$ cat config.mk
export PLATFORM = asap7
export DESIGN_NAME = square_animator
export DESIGN_NICKNAME = d
export VERILOG_FILES = /design/src/rtl/square_anim_pkg.sv /design/src/rtl/frame_tick_gen.sv /design/src/rtl/square_animator.sv
export SDC_FILE = /design/constraint.sdc
export NUM_CORES = 1
export LEC_CHECK = 0
export BUFFER_PORTS_ARGS = -buffer_cell BUFx2_ASAP7_75t_R
export CORE_UTILIZATION = 52
export CORNER = WC
export CTS_CLUSTER_DIAMETER = 8
export DETAILED_ROUTE_END_ITERATION = 10
export PLACE_DENSITY = 0.78
export SLEW_MARGIN = 5
export SYNTH_ARGS = -nofsm -noshare
export SYNTH_HDL_FRONTEND = slang
export SYNTH_SLANG_ARGS = --single-unit
$ cat constraint.sdc
# times in ps, capacitances in fF
create_clock -name clk -period 433 [get_ports clk]
set_clock_uncertainty 10 [all_clocks]
set_input_delay 21.65 -clock clk [delete_from_list [all_inputs] [get_ports clk]]
set_output_delay 21.65 -clock clk [all_outputs]
set_load 10 [all_outputs]
$ cat src/rtl/square_anim_pkg.sv
// Shared types and constants for the square animator.
package square_anim_pkg;

    localparam int COORD_W = 11;

    typedef enum logic [2:0] {
        INIT,
        DRAW,
        DRAW_REL,
        WAIT_TICK,
        ERASE,
        ERASE_REL,
        UPDATE
    } state_t;

    localparam logic DIR_POS = 1'b0;
    localparam logic DIR_NEG = 1'b1;

endpackage

$ cat src/rtl/frame_tick_gen.sv
// Free-running move-tick generator: one-cycle pulse every FRAME_TICKS cycles.
module frame_tick_gen #(
    parameter int FRAME_TICKS = 833333
) (
    input  logic clk,
    input  logic reset,
    output logic tick
);

    localparam int CW = (FRAME_TICKS > 1) ? $clog2(FRAME_TICKS) : 1;
    localparam logic [CW-1:0] LAST = CW'(FRAME_TICKS - 1);

    logic [CW-1:0] count;

    // Count 0..FRAME_TICKS-1 and wrap, independent of the animator state.
    always_ff @(posedge clk) begin
        if (reset)              count <= '0;
        else if (count == LAST) count <= '0;
        else                    count <= count + 1'b1;
    end

    assign tick = (count == LAST);

endmodule

$ cat src/rtl/square_animator.sv
// Moves one square around the screen: per tick, erase the old position,
// step with edge bounce, then redraw, all through the drawer start/done handshake.
module square_animator
    import square_anim_pkg::*;
#(
    parameter int SIZE        = 10,
    parameter int SCREEN_W    = 640,
    parameter int SCREEN_H    = 480,
    parameter int FRAME_TICKS = 833333,
    parameter int STEP        = 1
) (
    input  logic               clk,
    input  logic               reset,
    input  logic               enable,
    input  logic               draw_done,
    output logic               draw_start,
    output logic [COORD_W-1:0] draw_x0,
    output logic [COORD_W-1:0] draw_y0,
    output logic               color,
    output logic [COORD_W-1:0] pos_x,
    output logic [COORD_W-1:0] pos_y,
    output logic               busy,
    output logic [15:0]        frame_count
);

    // Limits and step held at 12 bits so pos+STEP can never wrap in compares.
    localparam logic [COORD_W:0]   XMAX   = (COORD_W+1)'(SCREEN_W - 1 - SIZE);
    localparam logic [COORD_W:0]   YMAX   = (COORD_W+1)'(SCREEN_H - 1 - SIZE);
    localparam logic [COORD_W:0]   STEP_W = (COORD_W+1)'(STEP);
    localparam logic [COORD_W-1:0] STEP_C = COORD_W'(STEP);

    state_t state, state_next;
    logic   tick;
    logic   tick_pending;
    logic   first_draw;
    logic   dir_x, dir_y;
    logic   dir_x_next, dir_y_next;
    logic [COORD_W-1:0] pos_x_next, pos_y_next;

    frame_tick_gen #(.FRAME_TICKS(FRAME_TICKS)) u_tick (
        .clk   (clk),
        .reset (reset),
        .tick  (tick)
    );

    // The drawer derives its end corner from these, so pos must not move mid-pass.
    assign draw_x0 = pos_x;
    assign draw_y0 = pos_y;

    // State register.
    always_ff @(posedge clk) begin
        if (reset) state <= INIT;
        else       state <= state_next;
    end

    // Next-state and handshake outputs; every pass waits for done to clear
    // before the next start so a stale done is never mistaken for completion.
    always_comb begin
        state_next = state;
        draw_start = 1'b0;
        color      = 1'b1;
        busy       = 1'b1;
        case (state)
            INIT:      if (!draw_done) state_next = DRAW;
            DRAW: begin
                draw_start = 1'b1;
                if (draw_done) state_next = DRAW_REL;
            end
            DRAW_REL:  if (!draw_done) state_next = WAIT_TICK;
            WAIT_TICK: begin
                busy = 1'b0;
                if (tick_pending && enable) state_next = ERASE;
            end
            ERASE: begin
                draw_start = 1'b1;
                color      = 1'b0;
                if (draw_done) state_next = ERASE_REL;
            end
            ERASE_REL: begin
                color = 1'b0;
                if (!draw_done) state_next = UPDATE;
            end
            UPDATE:    state_next = DRAW;
            default:   state_next = INIT;
        endcase
    end

    // Ticks arriving while busy collapse into a single pending move.
    always_ff @(posedge clk) begin
        if (reset)                                        tick_pending <= 1'b0;
        else if (tick)                                    tick_pending <= 1'b1;
        else if (state == WAIT_TICK && state_next == ERASE) tick_pending <= 1'b0;
    end

    // Count completed moves; the initial draw after reset is not a move.
    always_ff @(posedge clk) begin
        if (reset) begin
            frame_count <= '0;
            first_draw  <= 1'b1;
        end else if (state == DRAW_REL && !draw_done) begin
            if (!first_draw) frame_count <= frame_count + 16'd1;
            first_draw <= 1'b0;
        end
    end

    // Bounce step for x: clamp to the edge and reverse when the step would cross it.
    always_comb begin
        pos_x_next = pos_x;
        dir_x_next = dir_x;
        if (dir_x == DIR_POS) begin
            if ({1'b0, pos_x} + STEP_W > XMAX) begin
                pos_x_next = XMAX[COORD_W-1:0];
                dir_x_next = DIR_NEG;
            end else begin
                pos_x_next = pos_x + STEP_C;
            end
        end else begin
            if ({1'b0, pos_x} < STEP_W) begin
                pos_x_next = '0;
                dir_x_next = DIR_POS;
            end else begin
                pos_x_next = pos_x - STEP_C;
            end
        end
    end

    // Bounce step for y, same rule against the bottom limit.
    always_comb begin
        pos_y_next = pos_y;
        dir_y_next = dir_y;
        if (dir_y == DIR_POS) begin
            if ({1'b0, pos_y} + STEP_W > YMAX) begin
                pos_y_next = YMAX[COORD_W-1:0];
                dir_y_next = DIR_NEG;
            end else begin
                pos_y_next = pos_y + STEP_C;
            end
        end else begin
            if ({1'b0, pos_y} < STEP_W) begin
                pos_y_next = '0;
                dir_y_next = DIR_POS;
            end else begin
                pos_y_next = pos_y - STEP_C;
            end
        end
    end

    // Position only changes in UPDATE, between the erase and draw passes.
    always_ff @(posedge clk) begin
        if (reset) begin
            pos_x <= '0;
            pos_y <= '0;
            dir_x <= DIR_POS;
            dir_y <= DIR_POS;
        end else if (state == UPDATE) begin
            pos_x <= pos_x_next;
            pos_y <= pos_y_next;
            dir_x <= dir_x_next;
            dir_y <= dir_y_next;
        end
    end

endmodule

$ cat asap7_excerpts/config.mk
# Some lines of asap7/config.mk
# A value set with ?= is a default, which the design's own settings replace.
export DONT_USE_CELLS          = *x1p*_ASAP7* *xp*_ASAP7*
export DONT_USE_CELLS          += SDF* ICG*
export IO_PLACER_H             ?= M4
export IO_PLACER_V             ?= M5
export PLACE_DENSITY ?= 0.60
export MIN_ROUTING_LAYER       ?= M2
export MIN_CLK_ROUTING_LAYER   ?= M4
export MAX_ROUTING_LAYER       ?= M7
$ cat asap7_excerpts/tech.lef
# Some lines of asap7/lef/asap7_tech_1x_201209.lef
LAYER M1
  TYPE ROUTING ;
  DIRECTION VERTICAL ;
  PITCH 0.036 ;
  WIDTH 0.018 ;
END M1
LAYER M2
  TYPE ROUTING ;
  DIRECTION HORIZONTAL ;
  WIDTH 0.018 ;
  PITCH 0.045 0.036 ;
END M2
LAYER M3
  TYPE ROUTING ;
  DIRECTION VERTICAL ;
  PITCH 0.036 ;
  WIDTH 0.018 ;
END M3
LAYER M4
  TYPE ROUTING ;
  DIRECTION HORIZONTAL ;
  PITCH 0.048 ;
  WIDTH 0.024 ;
END M4
LAYER M5
  TYPE ROUTING ;
  DIRECTION VERTICAL ;
  PITCH 0.048 ;
  WIDTH 0.024 ;
END M5
LAYER M6
  TYPE ROUTING ;
  DIRECTION HORIZONTAL ;
  PITCH 0.064 ;
  WIDTH 0.032 ;
END M6
LAYER M7
  TYPE ROUTING ;
  DIRECTION VERTICAL ;
  PITCH 0.064 ;
  WIDTH 0.032 ;
  TYPE ROUTING ;
  DIRECTION VERTICAL ;
END M7
# Some lines of asap7/lef/asap7sc7p5t_28_R_1x_220121a.lef
SITE asap7sc7p5t
  CLASS CORE ;
  SIZE 0.054 BY 0.270 ;
END asap7sc7p5t
$ cat asap7_excerpts/setRC.tcl
# Some lines of asap7/setRC.tcl
# Resistance in kohm and capacitance in fF, per um of wire. Final timing uses extracted values instead.
set_layer_rc -layer M2 -resistance 4.62311E-02 -capacitance 1.84542E-01
set_layer_rc -layer M3 -resistance 3.63251E-02 -capacitance 1.53955E-01
set_layer_rc -layer M4 -resistance 2.03083E-02 -capacitance 1.89434E-01
set_layer_rc -layer M5 -resistance 1.93005E-02 -capacitance 1.71593E-01
set_layer_rc -layer M6 -resistance 1.18619E-02 -capacitance 1.76146E-01
set_layer_rc -layer M7 -resistance 1.25311E-02 -capacitance 1.47030E-01
set_wire_rc -signal -resistance 3.23151E-02 -capacitance 1.73323E-01
set_wire_rc -clock -resistance 5.13971E-02 -capacitance 1.44549E-01
$ cat asap7_excerpts/cells.lib
/* Parts of the Liberty data used for synthesis and timing (excerpt, values as in the source).
   Cells: for some kinds of gate, the type with the most instances after synthesis of run 1. It also
   covers part of the worst setup path after synthesis of run 1. Some of that path's arcs have their
   delay table, with only the index points near the path's slews and loads. Where several tables fit
   an arc's edges, the slowest sets its delay; tables that set no delay on this path are left out.
   Units and nominal conditions, the same in each file, are given once. Everything else is left out.
   */
/* asap7/lib/NLDM/asap7sc7p5t_INVBUF_RVT_SS_nldm_220122.lib.gz */
library (asap7sc7p5t_INVBUF_RVT_SS_nldm_211120) {
  delay_model : table_lookup;
  capacitive_load_unit (1,ff);
  leakage_power_unit : "1pW";
  time_unit : "1ps";
  voltage_unit : "1V";
  nom_temperature : 100;
  nom_voltage : 0.63;
  operating_conditions (PVT_0P63V_100C) {
    process : 1;
    temperature : 100;
    voltage : 0.63;
  }
  lu_table_template (delay_template_7x7_x1) {
    variable_1 : input_net_transition;
    variable_2 : total_output_net_capacitance;
  }
  cell (BUFx2_ASAP7_75t_R) {
    area : 0.0729;
    leakage_power () {
      value : 1885.9;
    }
    pin (Y) {
      direction : output;
      function : "A";
    }
    pin (A) {
      direction : input;
      capacitance : 0.5065;
      rise_capacitance : 0.5065;
      fall_capacitance : 0.506375;
    }
  }
  cell (BUFx3_ASAP7_75t_R) {
    area : 0.08748;
    pin (Y) {
      direction : output;
      function : "A";
      timing () {
        related_pin : "A";
        timing_sense : positive_unate;
        timing_type : combinational;
        cell_fall (delay_template_7x7_x1) {
          index_1 ("10, 20, 40");
          index_2 ("2.88, 5.76, 11.52");
          values ( \
            "29.8185, 35.4588, 45.4512", \
            "33.4763, 39.1304, 49.1311", \
            "40.4033, 46.0787, 56.0753" \
          );
        }
      }
    }
    pin (A) {
      direction : input;
      capacitance : 0.587707;
      rise_capacitance : 0.587656;
      fall_capacitance : 0.587707;
    }
  }
  cell (INVx1_ASAP7_75t_R) {
    area : 0.04374;
    leakage_power () {
      value : 707.158;
    }
    pin (Y) {
      direction : output;
      function : "!A";
    }
    pin (A) {
      direction : input;
      capacitance : 0.578766;
      rise_capacitance : 0.578766;
      fall_capacitance : 0.578112;
    }
  }
}
/* asap7/lib/NLDM/asap7sc7p5t_SEQ_RVT_SS_nldm_220123.lib */
library (asap7sc7p5t_SEQ_RVT_SS_nldm_220123) {
  lu_table_template (delay_template_7x7) {
    variable_1 : input_net_transition;
    variable_2 : total_output_net_capacitance;
  }
  cell (DFFHQNx1_ASAP7_75t_R) {
    area : 0.2916;
    leakage_power () {
      value : 3148.24;
    }
    pin (QN) {
      direction : output;
      function : "IQN";
      timing () {
        related_pin : "CLK";
        timing_sense : non_unate;
        timing_type : rising_edge;
        cell_fall (delay_template_7x7) {
          index_1 ("5, 10, 20");
          index_2 ("1.44, 2.88, 5.76");
          values ( \
            "77.2515, 90.3294, 109.369", \
            "79.0601, 92.1511, 111.196", \
            "82.6789, 95.7604, 114.813" \
          );
        }
      }
    }
    pin (CLK) {
      direction : input;
      capacitance : 0.446638;
      rise_capacitance : 0.446567;
      fall_capacitance : 0.446638;
    }
    pin (D) {
      direction : input;
      capacitance : 0.524726;
      rise_capacitance : 0.524726;
      fall_capacitance : 0.518657;
    }
    ff (IQN,IQNN) {
      clocked_on : "CLK";
      next_state : "!D";
    }
  }
}
/* asap7/lib/NLDM/asap7sc7p5t_SIMPLE_RVT_SS_nldm_211120.lib.gz */
library (asap7sc7p5t_SIMPLE_RVT_SS_nldm_211120) {
  lu_table_template (delay_template_7x7_x1) {
    variable_1 : input_net_transition;
    variable_2 : total_output_net_capacitance;
  }
  cell (AND2x4_ASAP7_75t_R) {
    area : 0.1458;
    pin (Y) {
      direction : output;
      function : "(A * B)";
      timing () {
        related_pin : "B";
        timing_sense : positive_unate;
        timing_type : combinational;
        cell_rise (delay_template_7x7_x1) {
          index_1 ("5, 10, 20");
          index_2 ("2.88, 5.76, 11.52");
          values ( \
            "26.8267, 32.4582, 42.4142", \
            "28.371, 33.9928, 43.9533", \
            "31.7077, 37.3114, 47.2811" \
          );
        }
      }
    }
    pin (A) {
      direction : input;
      capacitance : 0.952813;
      rise_capacitance : 0.952813;
      fall_capacitance : 0.933266;
    }
    pin (B) {
      direction : input;
      capacitance : 0.914873;
      rise_capacitance : 0.914334;
      fall_capacitance : 0.914873;
    }
  }
  cell (OR3x1_ASAP7_75t_R) {
    area : 0.08748;
    pin (Y) {
      direction : output;
      function : "(A) + (B) + (C)";
      timing () {
        related_pin : "A";
        timing_sense : positive_unate;
        timing_type : combinational;
        cell_fall (delay_template_7x7_x1) {
          index_1 ("20, 40");
          index_2 ("0.72, 1.44, 2.88");
          values ( \
            "43.2267, 48.7517, 57.772", \
            "48.7704, 54.2611, 63.2867" \
          );
        }
      }
    }
    pin (A) {
      direction : input;
      capacitance : 0.549179;
      rise_capacitance : 0.549179;
      fall_capacitance : 0.548439;
    }
    pin (B) {
      direction : input;
      capacitance : 0.510903;
      rise_capacitance : 0.504309;
      fall_capacitance : 0.510903;
    }
    pin (C) {
      direction : input;
      capacitance : 0.511424;
      rise_capacitance : 0.50249;
      fall_capacitance : 0.511424;
    }
  }
  cell (OR4x1_ASAP7_75t_R) {
    area : 0.10206;
    pin (Y) {
      direction : output;
      function : "(A) + (B) + (C) + (D)";
      timing () {
        related_pin : "A";
        timing_sense : positive_unate;
        timing_type : combinational;
        cell_fall (delay_template_7x7_x1) {
          index_1 ("40, 80");
          index_2 ("0.72, 1.44");
          values ( \
            "57.2389, 63.5329", \
            "67.2633, 73.7112" \
          );
        }
      }
    }
    pin (A) {
      direction : input;
      capacitance : 0.553988;
      rise_capacitance : 0.553988;
      fall_capacitance : 0.55117;
    }
    pin (B) {
      direction : input;
      capacitance : 0.50988;
      rise_capacitance : 0.503481;
      fall_capacitance : 0.50988;
    }
    pin (C) {
      direction : input;
      capacitance : 0.505853;
      rise_capacitance : 0.497947;
      fall_capacitance : 0.505853;
    }
    pin (D) {
      direction : input;
      capacitance : 0.524946;
      rise_capacitance : 0.515291;
      fall_capacitance : 0.524946;
    }
  }
  cell (OR5x1_ASAP7_75t_R) {
    area : 0.11664;
    pin (Y) {
      direction : output;
      function : "(A) + (B) + (C) + (D) + (E)";
      timing () {
        related_pin : "D";
        timing_sense : positive_unate;
        timing_type : combinational;
        cell_fall (delay_template_7x7_x1) {
          index_1 ("20, 40, 80");
          index_2 ("0.72, 1.44, 2.88");
          values ( \
            "72.6214, 79.7066, 90.896", \
            "75.9131, 82.9926, 94.1743", \
            "81.584, 88.6694, 99.8168" \
          );
        }
      }
    }
    pin (A) {
      direction : input;
      capacitance : 0.483058;
      rise_capacitance : 0.483058;
      fall_capacitance : 0.480976;
    }
    pin (B) {
      direction : input;
      capacitance : 0.434739;
      rise_capacitance : 0.428503;
      fall_capacitance : 0.434739;
    }
    pin (C) {
      direction : input;
      capacitance : 0.433194;
      rise_capacitance : 0.425076;
      fall_capacitance : 0.433194;
    }
    pin (D) {
      direction : input;
      capacitance : 0.434474;
      rise_capacitance : 0.424912;
      fall_capacitance : 0.434474;
    }
    pin (E) {
      direction : input;
      capacitance : 0.47167;
      rise_capacitance : 0.461119;
      fall_capacitance : 0.47167;
    }
  }
  cell (XOR2x2_ASAP7_75t_R) {
    area : 0.16038;
    pin (Y) {
      direction : output;
      function : "(A * !B) + (!A * B)";
      timing () {
        related_pin : "B";
        timing_sense : negative_unate;
        timing_type : combinational;
        when : "A";
        cell_rise (delay_template_7x7_x1) {
          index_1 ("40, 80");
          index_2 ("1.44, 2.88");
          values ( \
            "59.9333, 65.8999", \
            "69.838, 75.7896" \
          );
        }
      }
    }
    pin (A) {
      direction : input;
      capacitance : 0.847255;
      rise_capacitance : 0.783507;
      fall_capacitance : 0.847255;
    }
    pin (B) {
      direction : input;
      capacitance : 0.901156;
      rise_capacitance : 0.901156;
      fall_capacitance : 0.893152;
    }
  }
}
# After elaboration in Yosys (flattened, before gate mapping)
# Cells that the tools add are included.
op_classes:
  mux: 24
  reduce_logical: 10
  add_sub_neg: 8
  eq_ne: 8
  magnitude_cmp: 4
  bitwise: 1
ops:
  columns: ["operator", "count"]
  rows:
  - ["two-way mux 11 bit", 6]
  - ["adder 11 x 1 -> 12 bit (second input constant)", 2]
  - ["adder 11 x 1 -> 11 bit (second input constant)", 2]
  - ["< comparator 11 x 1 -> 1 bit (second input constant)", 2]
  - ["subtractor 11 x 1 -> 11 bit (second input constant)", 2]
  - ["one-hot mux 3 bit (7 select lines)", 1]
  - ["adder 20 x 1 -> 20 bit (second input constant)", 1]
  - ["== test 20 bit (second input constant)", 1]
  - ["two-way mux 3 bit", 6]
  - ["adder 16 x 1 -> 16 bit (second input constant)", 1]
  - ["== test 3 bit (second input constant)", 4]
  - ["greater-than comparator 12 x 10 -> 1 bit (second input constant)", 1]
  - ["greater-than comparator 12 x 9 -> 1 bit (second input constant)", 1]
  - ["two-way mux 1 bit", 11]
  - ["== test 3 x 2 -> 1 bit (second input constant)", 2]
  - ["OR reduction 2 bit", 3]
  - ["== test 3 x 1 -> 1 bit (second input constant)", 1]
  - ["logical AND 1 bit", 3]
  - ["logical NOT 3 bit", 1]
  - ["AND reduction 2 bit", 1]
  - ["nonzero test 2 bit", 1]
  - ["logical NOT 1 bit", 1]
  - ["NOT 1 bit", 1]
word_totals:
  word_cells: 64
  in_bits: 4
  output_inout_bits: 63
  reg_bits: 65

# Longest topological paths before layout
# Gate-level depths: netlist of run 1.
logic_depth:
  ltp_word: 7
  mapped_depth: 8
  mapped_depth_nobuf: 5

# Cells and area by module
# A second synthesis of run 1 with hierarchy kept.
unflattened:
  hier_cells: 488
  area_unflattened_um2: 59.822
modules_own_cells:
  columns: ["module", "n_inst", "cells_per_inst", "area_each_um2", "seq_area_each_um2"]
  rows:
  - ["square_animator", 1, 394, 46.860, 13.122]
  - ["frame_tick_gen", 1, 94, 12.962, 5.832]

# Worst setup path after synthesis of run 1
# OpenSTA, ideal clock, no wires.
synth_path:
  path_kind: "register to register"
  startpoint: "register u_tick.count[0]"
  endpoint: "register u_tick.count[18]"
  path_slack_ps: -39.1
  setup_ps: 27.6
  path_stages_with_launch: 7
  t_required_ps: 395.4
  path_buffers: 1
  arrival_ps: 434.5
  period_less_slack_ps: 472.1
  path_cell_list: "DFFHQNx1 > OR4x1 > BUFx3 > OR3x1 > OR5x1 > XOR2x2 > AND2x4"
synth_via:
  elab_chain_cells: 2
  word_cells_on_any_way: 3
  cone_classes: "1 x add/sub; 1 x eq/ne; 1 x reduce/logical"
synth_rtl:
  columns: ["item", "line", "source"]
  rows:
  - ["start: declaration", "frame_tick_gen.sv:13", "logic [CW-1:0] count;"]
  - ["start signal: assignment", "frame_tick_gen.sv:19", "else count <= count + 1'b1;"]
  - ["parallel branches: the longest is 2 deep, another holds adder 20 x 1 -> 20 bit", null, null]
# Parallel ways; which one is timed is not known.
# A chain may end at the register's enable or synchronous reset.

# Worst setup path after layout of run 1
layout_path:
  startpoint: "register state[0]"
  endpoint: "register frame_count[7]"
layout_via:
  elab_chain_cells: 3
layout_rtl:
  columns: ["item", "line", "source"]
  rows:
  - ["start: declaration", "square_animator.sv:32", "state_t state, state_next;"]
  - ["start signal: assignment", "square_animator.sv:53", "else state <= state_next;"]
  - ["== test 3 x 2 -> 1 bit", "square_animator.sv:100", "end else if (state == DRAW_REL && !draw_done) begin"]
  - ["logical AND 1 bit", "square_animator.sv:100", null]
  - ["AND reduction 2 bit (no source line)", null, null]
  - ["end signal: assignment", "square_animator.sv:101", "if (!first_draw) frame_count <= frame_count + 16'd1;"]
  - ["end: declaration", "square_animator.sv:23", "output logic [15:0] frame_count"]
# No other way between the ends.

# The excerpt's cells in the synthesized netlist of run 1
synth_cells_by_type:
  columns: ["lib_cell", "count", "area_um2"]
  rows:
  - ["DFFHQNx1", 65, 18.954]
  - ["INVx1", 51, 2.231]
  - ["BUFx2", 43, 3.135]
  - ["OR3x1", 26, 2.274]
  - ["OR4x1", 15, 1.531]
  - ["BUFx3", 9, 0.787]
  - ["XOR2x2", 5, 0.802]
  - ["OR5x1", 5, 0.583]
  - ["AND2x4", 1, 0.146]
  - ["types not in the excerpt (32)", 257, 28.037]
  - ["all cells", 477, 58.480]

# Cell delays on the worst setup path before layout of run 1
# OpenSTA, ideal clock, no wires.
synth_path_start:
  path_kind: "register to register"
  launch_clock_arrival_ps: 0.0
synth_arcs:
  columns: ["lib_cell", "arc", "edge_in_out", "input_slew_ps", "output_load_fF", "arc_delay_ps", "out_arrival_ps"]
  rows:
  - ["DFFHQNx1", "CLK -> QN", "rise -> fall", 0.0, 4.41, 98.6, 98.6]
  - ["OR4x1", "A -> Y", "fall -> fall", 69.1, 0.59, 63.4, 162.0]
  - ["BUFx3", "A -> Y", "fall -> fall", 22.0, 4.82, 38.0, 199.9]
  - ["OR3x1", "A -> Y", "fall -> fall", 23.5, 2.44, 56.0, 255.9]
  - ["OR5x1", "D -> Y", "fall -> fall", 35.7, 2.78, 92.7, 348.6]
  - ["XOR2x2", "B -> Y", "fall -> rise", 48.0, 0.91, 59.7, 408.4]
  - ["AND2x4", "B -> Y", "rise -> rise", 17.0, 0.52, 26.1, 434.5]
synth_path_end:
  arrival_ps: 434.5
  t_required_ps: 395.4
  path_slack_ps: -39.1

==> results of run 1 <==
## per-stage QoR
step | setup TNS [ps] | hold WS (ps)
CTS | 0 | 0.586
global route | -13.2 | 1.49
finish | 0 | 8.54
global placement | 0 | 61.1
floorplan | -87.9 | 32.8
detailed placement | -0.197 | 63.2
## registers in the layout (all words and copies together) (netlist names)
register / cells
frame_count: 16
tick_pending: 1
first_draw: 1
dir_x: 1
dir_y: 1
draw_y0: 11
state: 3
draw_x0: 11
u_tick.count: 20
## cells in the final DEF, fill, tap and decap left out, types with 2 or more instances in the layout
cell and count:
BUFx2 135, DFFHQNx1 65, INVx1 49, AND3x1 36
OA21x2 33, OR3x1 26, NAND2x1 26, AND2x2 20
OAI21x1 18, OR4x1 15, AO21x1 15, XNOR2x2 15
OR2x2 13, AO32x1 11, AOI21x1 10, NOR2x1 8
AND3x2 8, OA211x2 7, XNOR2x1 6, XOR2x2 5
OR5x1 5, AO221x1 5, AND4x1 5, BUFx6f 4
BUFx4f 3, BUFx3 3, INVx2 2, AOI211x1 2
OR5x2 2, INVx3 2
## worst min-delay path, cell delays in order
cell and delay [ps]:
BUFx2 19, BUFx2 25, NAND2x1 18, AOI211x1 25, OR4x1 26, INVx1 10
## repair_timing
item                       4_1_cts  5_1_grt
pin swaps                        1        3
setup buffers                    0        5
resized for setup                1        2
setup endpoints to repair        2        5
hold endpoints to repair         7        4
hold buffers                     7        2
## power breakdown
part           switching (mW)  internal, mW
Clock                  0.0480        0.0319
Sequential           0.000439         0.140
Combinational         0.00614       0.00469
Total                  0.0546         0.176
## worst max-delay path by stage
| stage | cells past startpoint | to |
|---|---|---|
| 6_report | 6 | frame_count[7] |
| 3_3_place_gp | 6 | frame_count[7] |
| 3_5_place_dp | 6 | frame_count[7] |
| 4_1_cts | 6 | frame_count[7] |
| 2_1_floorplan | 6 | u_tick.count[18] |
| 5_1_grt | 6 | frame_count[7] |
## logic make-up after synthesis
| family | share of synthesized area [%] |
|---|---|
| AOI/OAI and AO/OA | 20.9 |
| xor gates and xnor gates | 7.28 |
| and+or+nand+nor | 27.3 |
| DFF | 32.4 |
| buffers and inverters | 12.1 |
## area by class of cell
| type | instances | area (µm²) | share of cell area, % |
|---|---|---|---|
| Clock buffer | 12 | 1.09 | 1.62 |
| Clock inverter | 2 | 0.146 | 0.216 |
| Inverter | 52 | 2.36 | 3.51 |
| Multi-Input combinational cell | 303 | 32.4 | 48.1 |
| Sequential cell | 65 | 19.0 | 28.1 |
| Tap cell | 76 | 2.22 | 3.29 |
| Timing Repair Buffer | 134 | 10.1 | 15.1 |
## metal layers
metal  vias up  GRT usage, %  part of all wire (%)
M7           -             0                     0
M6           0             0                     0
M5           0          2.72                   3.2
M4          48          2.96                   8.0
M3         210          17.5                    51
M2        2369          17.8                    37
M1        1788             -                     -
==> key figures, run 1 <==
Hold path
  • Hold Path Sink: state[0]
  • Hold Path Depth: 6
  • Worst hold start: enable
  • Worst Hold Class: input port to register

Timing
  • Final Hold Violating Endpoints: 0
  • RSZ-0062 raised after global routing: true
  • Max transition margin: 64.8%
  • Final WS setup: 2.29 ps
  • Final setup violation count: 0
  • Period utilization: 99.5%
  • Slew @ Worst Pin: 113 ps
  • Final slew viol count: 0
  • Max Clk Rate: 2320 MHz
  • Tmin final: 431 ps

Cells and area
  • Layout area overhead: 15.2%
  • # fillers: 588
  • Diode count: 0
  • Nets: 569
  • Layout Cells excl Fill: 644
  • Final Instance Area: 67.3 µm²
  • Share of post-route cells with drive strength above 1: 46.1%
  • Final core utilization: 62.3%

Synthesis
  • Top cells by count, synth: DFFHQNx1 (65), INVx1 (51), BUFx2 (43), AND3x1 (36), OA21x2 (33)
  • Register area share after synthesis: 32.4%
  • Share of the synthesized area in the top cell type: 32.4%
  • FFs w/ async S/R, synth: 0%
  • Ys flop type: DFFHQNx1
  • Syn Area/Cell: 0.123 µm²
  • Cell variety after synth: 41
  • Mapped Nets: 481
  • Most common cell in the netlist: DFFHQNx1
  • Synth Register Bits: 65
  • Cell area after synthesis: 58.5 µm²
  • Area leader, netlist: DFFHQNx1
  • Synthesized instance count: 477
  • Synth area leaders: DFFHQNx1 (32%), OA21x2 (5.8%), AND3x1 (5.4%)
  • Synth warn: 1

Setup path
  • Critical path data required time: 498 ps
  • Reg-to-Reg End: frame_count[7]
  • R2R setup slack: 2 ps
  • Worst setup path class: register to register
  • Largest delay contributor family on the critical path: simple AND/OR/NAND/NOR gates
  • CP max stage delay: 96 ps
  • Max Fanout on Critical Path: 6
  • CP cell instances: INVx2 > OR5x1 > BUFx3 > OR5x2 > NAND2x1 > AND3x1
  • Slowest CP cell: DFFHQNx1
  • FF-to-FF Start: state[0]
  • Worst R2R Path Depth: 6
  • Worst setup startpoint: state[0]
  • Critical Path AT: 495 ps
  • Crit path capture type: register
  • CP Launch Type: register
  • CP bufs+invs: 2

Place
  • Placer Congestion: 0.536
  • Area of placed instances: 65.0 µm²
  • Placed insts: 616
  • DP Worst Slack: -0.197 ps
  • IO buf count: 66
  • Hpwl dp: 810 µm

Clocking
  • H-tree depth: 3
  • Num Clock Sinks: 65
  • CTS Root Cell: BUFx2
  • Clk Latency, worst-skew pair: 97 ps
  • Clock Tree Buf Depth: 2
  • Clk slew on worst S/H paths: 52 ps
  • Total CTS buffers: 9
  • CTS tree: done

Route
  • M4 WL: 87 µm
  • M2 WL: 402 µm
  • Via count: 4415
  • DRT iter0 DRCs: 91
  • Drt total wl: 1080 µm
  • M3 wire length: 557 µm
  • Routed WL per cell: 1.68 µm
  • First drt pass iteration count: 4
  • DRC violations left: 0
  • Vias per cell: 6.86
  • Post-route ant nets: 0

Power and ir drop
  • Pwr dens: 3450 mW/mm²
  • Total power: 0.232 mW
  • Leakage Power: 1060 nW
  • VDD IR max: 2.20 mV

Floorplan
  • Boundary Pins: 67
  • Die height: 12.6 µm
  • Initial Utilization: 54.1%
  • Die Wd: 12.6 µm
  • Die footprint: 159 µm²
  • Rows: 38
  • Core area: 108 µm²

Outcome
  • Status: complete, no violations

GRT
  • Vias in the first global route: 4191
  • Global Route Usage Sum: 8.43%
  • GR Overflow Total: 0
  • First-pass GRT wire length: 1820 µm
  • Pin count of the biggest net entering global routing: 27

Job
  • MaxCap Viol Count: 0
Power figures use the tool's default switching activity.
==> run 2, diff against run 1 <==
--- a/config.mk
+++ b/config.mk
@@ -6,7 +6,9 @@
 export NUM_CORES = 1
 export LEC_CHECK = 0
 export BUFFER_PORTS_ARGS = -buffer_cell BUFx2_ASAP7_75t_R
-export CORE_UTILIZATION = 52
+export CELL_PAD_IN_SITES_DETAIL_PLACEMENT = 1
+export CELL_PAD_IN_SITES_GLOBAL_PLACEMENT = 1
+export CORE_UTILIZATION = 41
 export CORNER = WC
 export CTS_CLUSTER_DIAMETER = 8
 export DETAILED_ROUTE_END_ITERATION = 10
==> key figures, run 2 (same netlist as run 1, synthesis figures left out) <==
Setup path
  • R2R setup slack: 2 ps (about the same)
  • Critical path data required time: 495 ps (was 498 ps)
  • Crit path capture type: register (unchanged)
  • Worst setup path class: register to register (unchanged)
  • FF-to-FF Start: state[2] (was state[0])
  • Reg-to-Reg End: frame_count[5] (was frame_count[7])
  • Max Fanout on Critical Path: 5 (was 6)
  • Worst R2R Path Depth: 6 (unchanged)
  • CP Launch Type: register (unchanged)
  • Critical Path AT: 493 ps (was 495 ps)

Timing
  • Final setup violation count: 0 (unchanged)
  • Tmin final: 431 ps (about the same)
  • Setup TNS: 0 ps (unchanged)
  • Max Clk Rate: 2320 MHz (about the same)
  • Period utilization: 99.6% (was 99.5%)
  • RSZ-0062 raised after global routing: true (unchanged)
  • Max transition margin: 65.2% (was 64.8%)
  • Final Hold Violating Endpoints: 0 (unchanged)
  • Final slew viol count: 0 (unchanged)
  • Slew @ Worst Pin: 111 ps (was 113 ps)

Floorplan
  • Core area: 138 µm² (was 108 µm²)
  • Die Wd: 13.9 µm (was 12.6 µm)
  • Rows: 43 (was 38)
  • Boundary Pins: 67 (unchanged)
  • Die height: 13.9 µm (was 12.6 µm)
  • Die footprint: 194 µm² (was 159 µm²)
  • Initial Utilization: 42.4% (was 54.1%)

Cells and area
  • # fillers: 990 (was 588)
  • Diode count: 0 (unchanged)
  • FF+latch area: 19.0 µm² (unchanged)
  • Area occupied by multi-input gates: 32.4 µm² (unchanged)
  • Share of post-route cells with drive strength above 1: 46.3% (was 46.1%)
  • Biggest register: u_tick.count (unchanged)
  • Commonest cells after routing, fill and taps aside: BUFx2 (128), DFFHQNx1 (65), INVx1 (49) (was BUFx2 (135), DFFHQNx1 (65), INVx1 (49))
  • Nets: 569 (unchanged)
  • Layout Cells excl Fill: 656 (was 644)
  • Max FFs per register: 20 (unchanged)
  • Commonest non-fill, non-tap cell in the layout: BUFx2 (unchanged)
  • Regs by FF count: u_tick.count: 20 flops, frame_count: 16 flops (unchanged)
  • Layout area overhead: 16.7% (was 15.2%)

GRT
  • Vias in the first global route: 4473 (was 4191)
  • GR Overflow Total: 0 (unchanged)
  • Pin count of the biggest net entering global routing: 23 (was 27)
  • First-pass GRT wire length: 2050 µm (was 1820 µm)
  • Global Route Usage Sum: 8.15% (was 8.43%)

Hold path
  • Worst hold start: reset (was enable)
  • Hold Path Depth: 5 (was 6)
  • Worst Hold Class: input port to register (unchanged)
  • Hold Path Sink: state[0] (unchanged)

Power and ir drop
  • Pwr dens: 3860 mW/mm² (was 3450 mW/mm²)
  • VDD IR max: 1.86 mV (was 2.20 mV)
  • Leakage Power: 1070 nW (was 1060 nW)

Route
  • M4 WL: 94 µm (was 87 µm)
  • Via count: 4443 (was 4415)
  • Post-route ant nets: 0 (unchanged)
  • DRT iter0 DRCs: 104 (was 91)
  • First drt pass iteration count: 4 (unchanged)
  • Routed WL per cell: 1.95 µm (was 1.68 µm)
  • DRC violations left: 0 (unchanged)
  • M2 WL: 496 µm (was 402 µm)
  • M3 wire length: 659 µm (was 557 µm)
  • Vias per cell: 6.77 (was 6.86)
  • Drt total wl: 1280 µm (was 1080 µm)

Place
  • Hpwl dp: 974 µm (was 810 µm)
  • IO buf count: 66 (unchanged)
  • Placer Congestion: 0.545 (was 0.536)
  • Placed insts: 632 (was 616)

Clocking
  • CTS Root Cell: BUFx4 (was BUFx2)
  • Clk Latency, worst-skew pair: 93 ps (was 97 ps)
  • CTS tree: done (unchanged)
  • Total CTS buffers: 9 (unchanged)
  • H-tree depth: 3 (unchanged)
  • Num Clock Sinks: 65 (unchanged)
  • Clk slew on worst S/H paths: 35 ps (was 52 ps)
  • Clock Tree Buf Depth: 2 (unchanged)

Job
  • MaxCap Viol Count: 0 (unchanged)

Outcome
  • Status: complete, no violations (unchanged)
-- run 2: changes by cell type in the layout (fill, tap and decap cells not counted), sizes merged --
cell	delta
INV	+3
BUF	-1
-- run 2: final cells by class --
type | instances | share of cell area [%]
tap | 86 | 3.68
multi-input combinational | 303 | 47.5
timing repair buffer | 134 | 14.8
inverter | 52 | 3.46
sequential | 65 | 27.8
clock inverter | 5 | 0.620
clock buffer | 11 | 2.16
-- run 2: stage by stage --
| stage | util (%) | area [µm²] | total power [mW] | setup slack (ps) | hold WS [ps] |
|---|---|---|---|---|---|
| 2_1_floorplan | - | 58.5 | 0.155 | -38.9 | 32.8 |
| 3_3_place_gp | 47.7 | 65.7 | 0.157 | -1.42 | 60.9 |
| 3_5_place_dp | 47.7 | 65.7 | 0.157 | -8.67 | 62.6 |
| 4_1_cts | 49.5 | 68.2 | 0.265 | 0.437 | 2.28 |
| 5_1_grt | 49.5 | 68.2 | 0.271 | -8.73 | 2.36 |
| 6_report | 49.5 | 68.2 | 0.264 | 1.84 | 7.59 |
-- run 2: timing repair --
item,in CTS,in global routing
gates resized for setup,0,1
hold buffers,7,0
setup buffers,1,0
endpoints found under the setup margin,4,5
pin swaps,3,1
hold endpoints to repair,7,0
-- run 2: worst max path at each step --
stage	startpoint	to	slack (ps)	cells after the start
floorplan	u_tick.count[0]	u_tick.count[18]	-39	6
global placement	state[2]	frame_count[5]	-1	6
detailed placement	state[2]	frame_count[5]	-9	6
CTS	state[2]	frame_count[5]	0.4	6
global route	state[0]	frame_count[5]	-9	6
finish	state[2]	frame_count[5]	2	6
-- run 2: critical path, stage by stage, from the launching register on --
cell and delay (ps):
DFFHQNx1 103, INVx5 16, OR5x1 81, BUFx3 43, OR5x1 92, OAI21x1 24, AND3x2 42
-- run 2: metal layers --
layer / vias to the layer above / share of wire [%] / track usage (%)
M4: 38 / 7.3 / 3.06
M5: 2 / 2.1 / 2.16
M3: 203 / 52 / 17.5
M1: 1786 / - / -
M6: 0 / 0.16 / 0
M2: 2414 / 39 / 16.7
M7: - / 0 / 0
-- run 2: power breakdown --
part	internal, mW	switching (mW)
logic	0.00437	0.00619
registers	0.140	0.000432
clock network	0.0552	0.0560
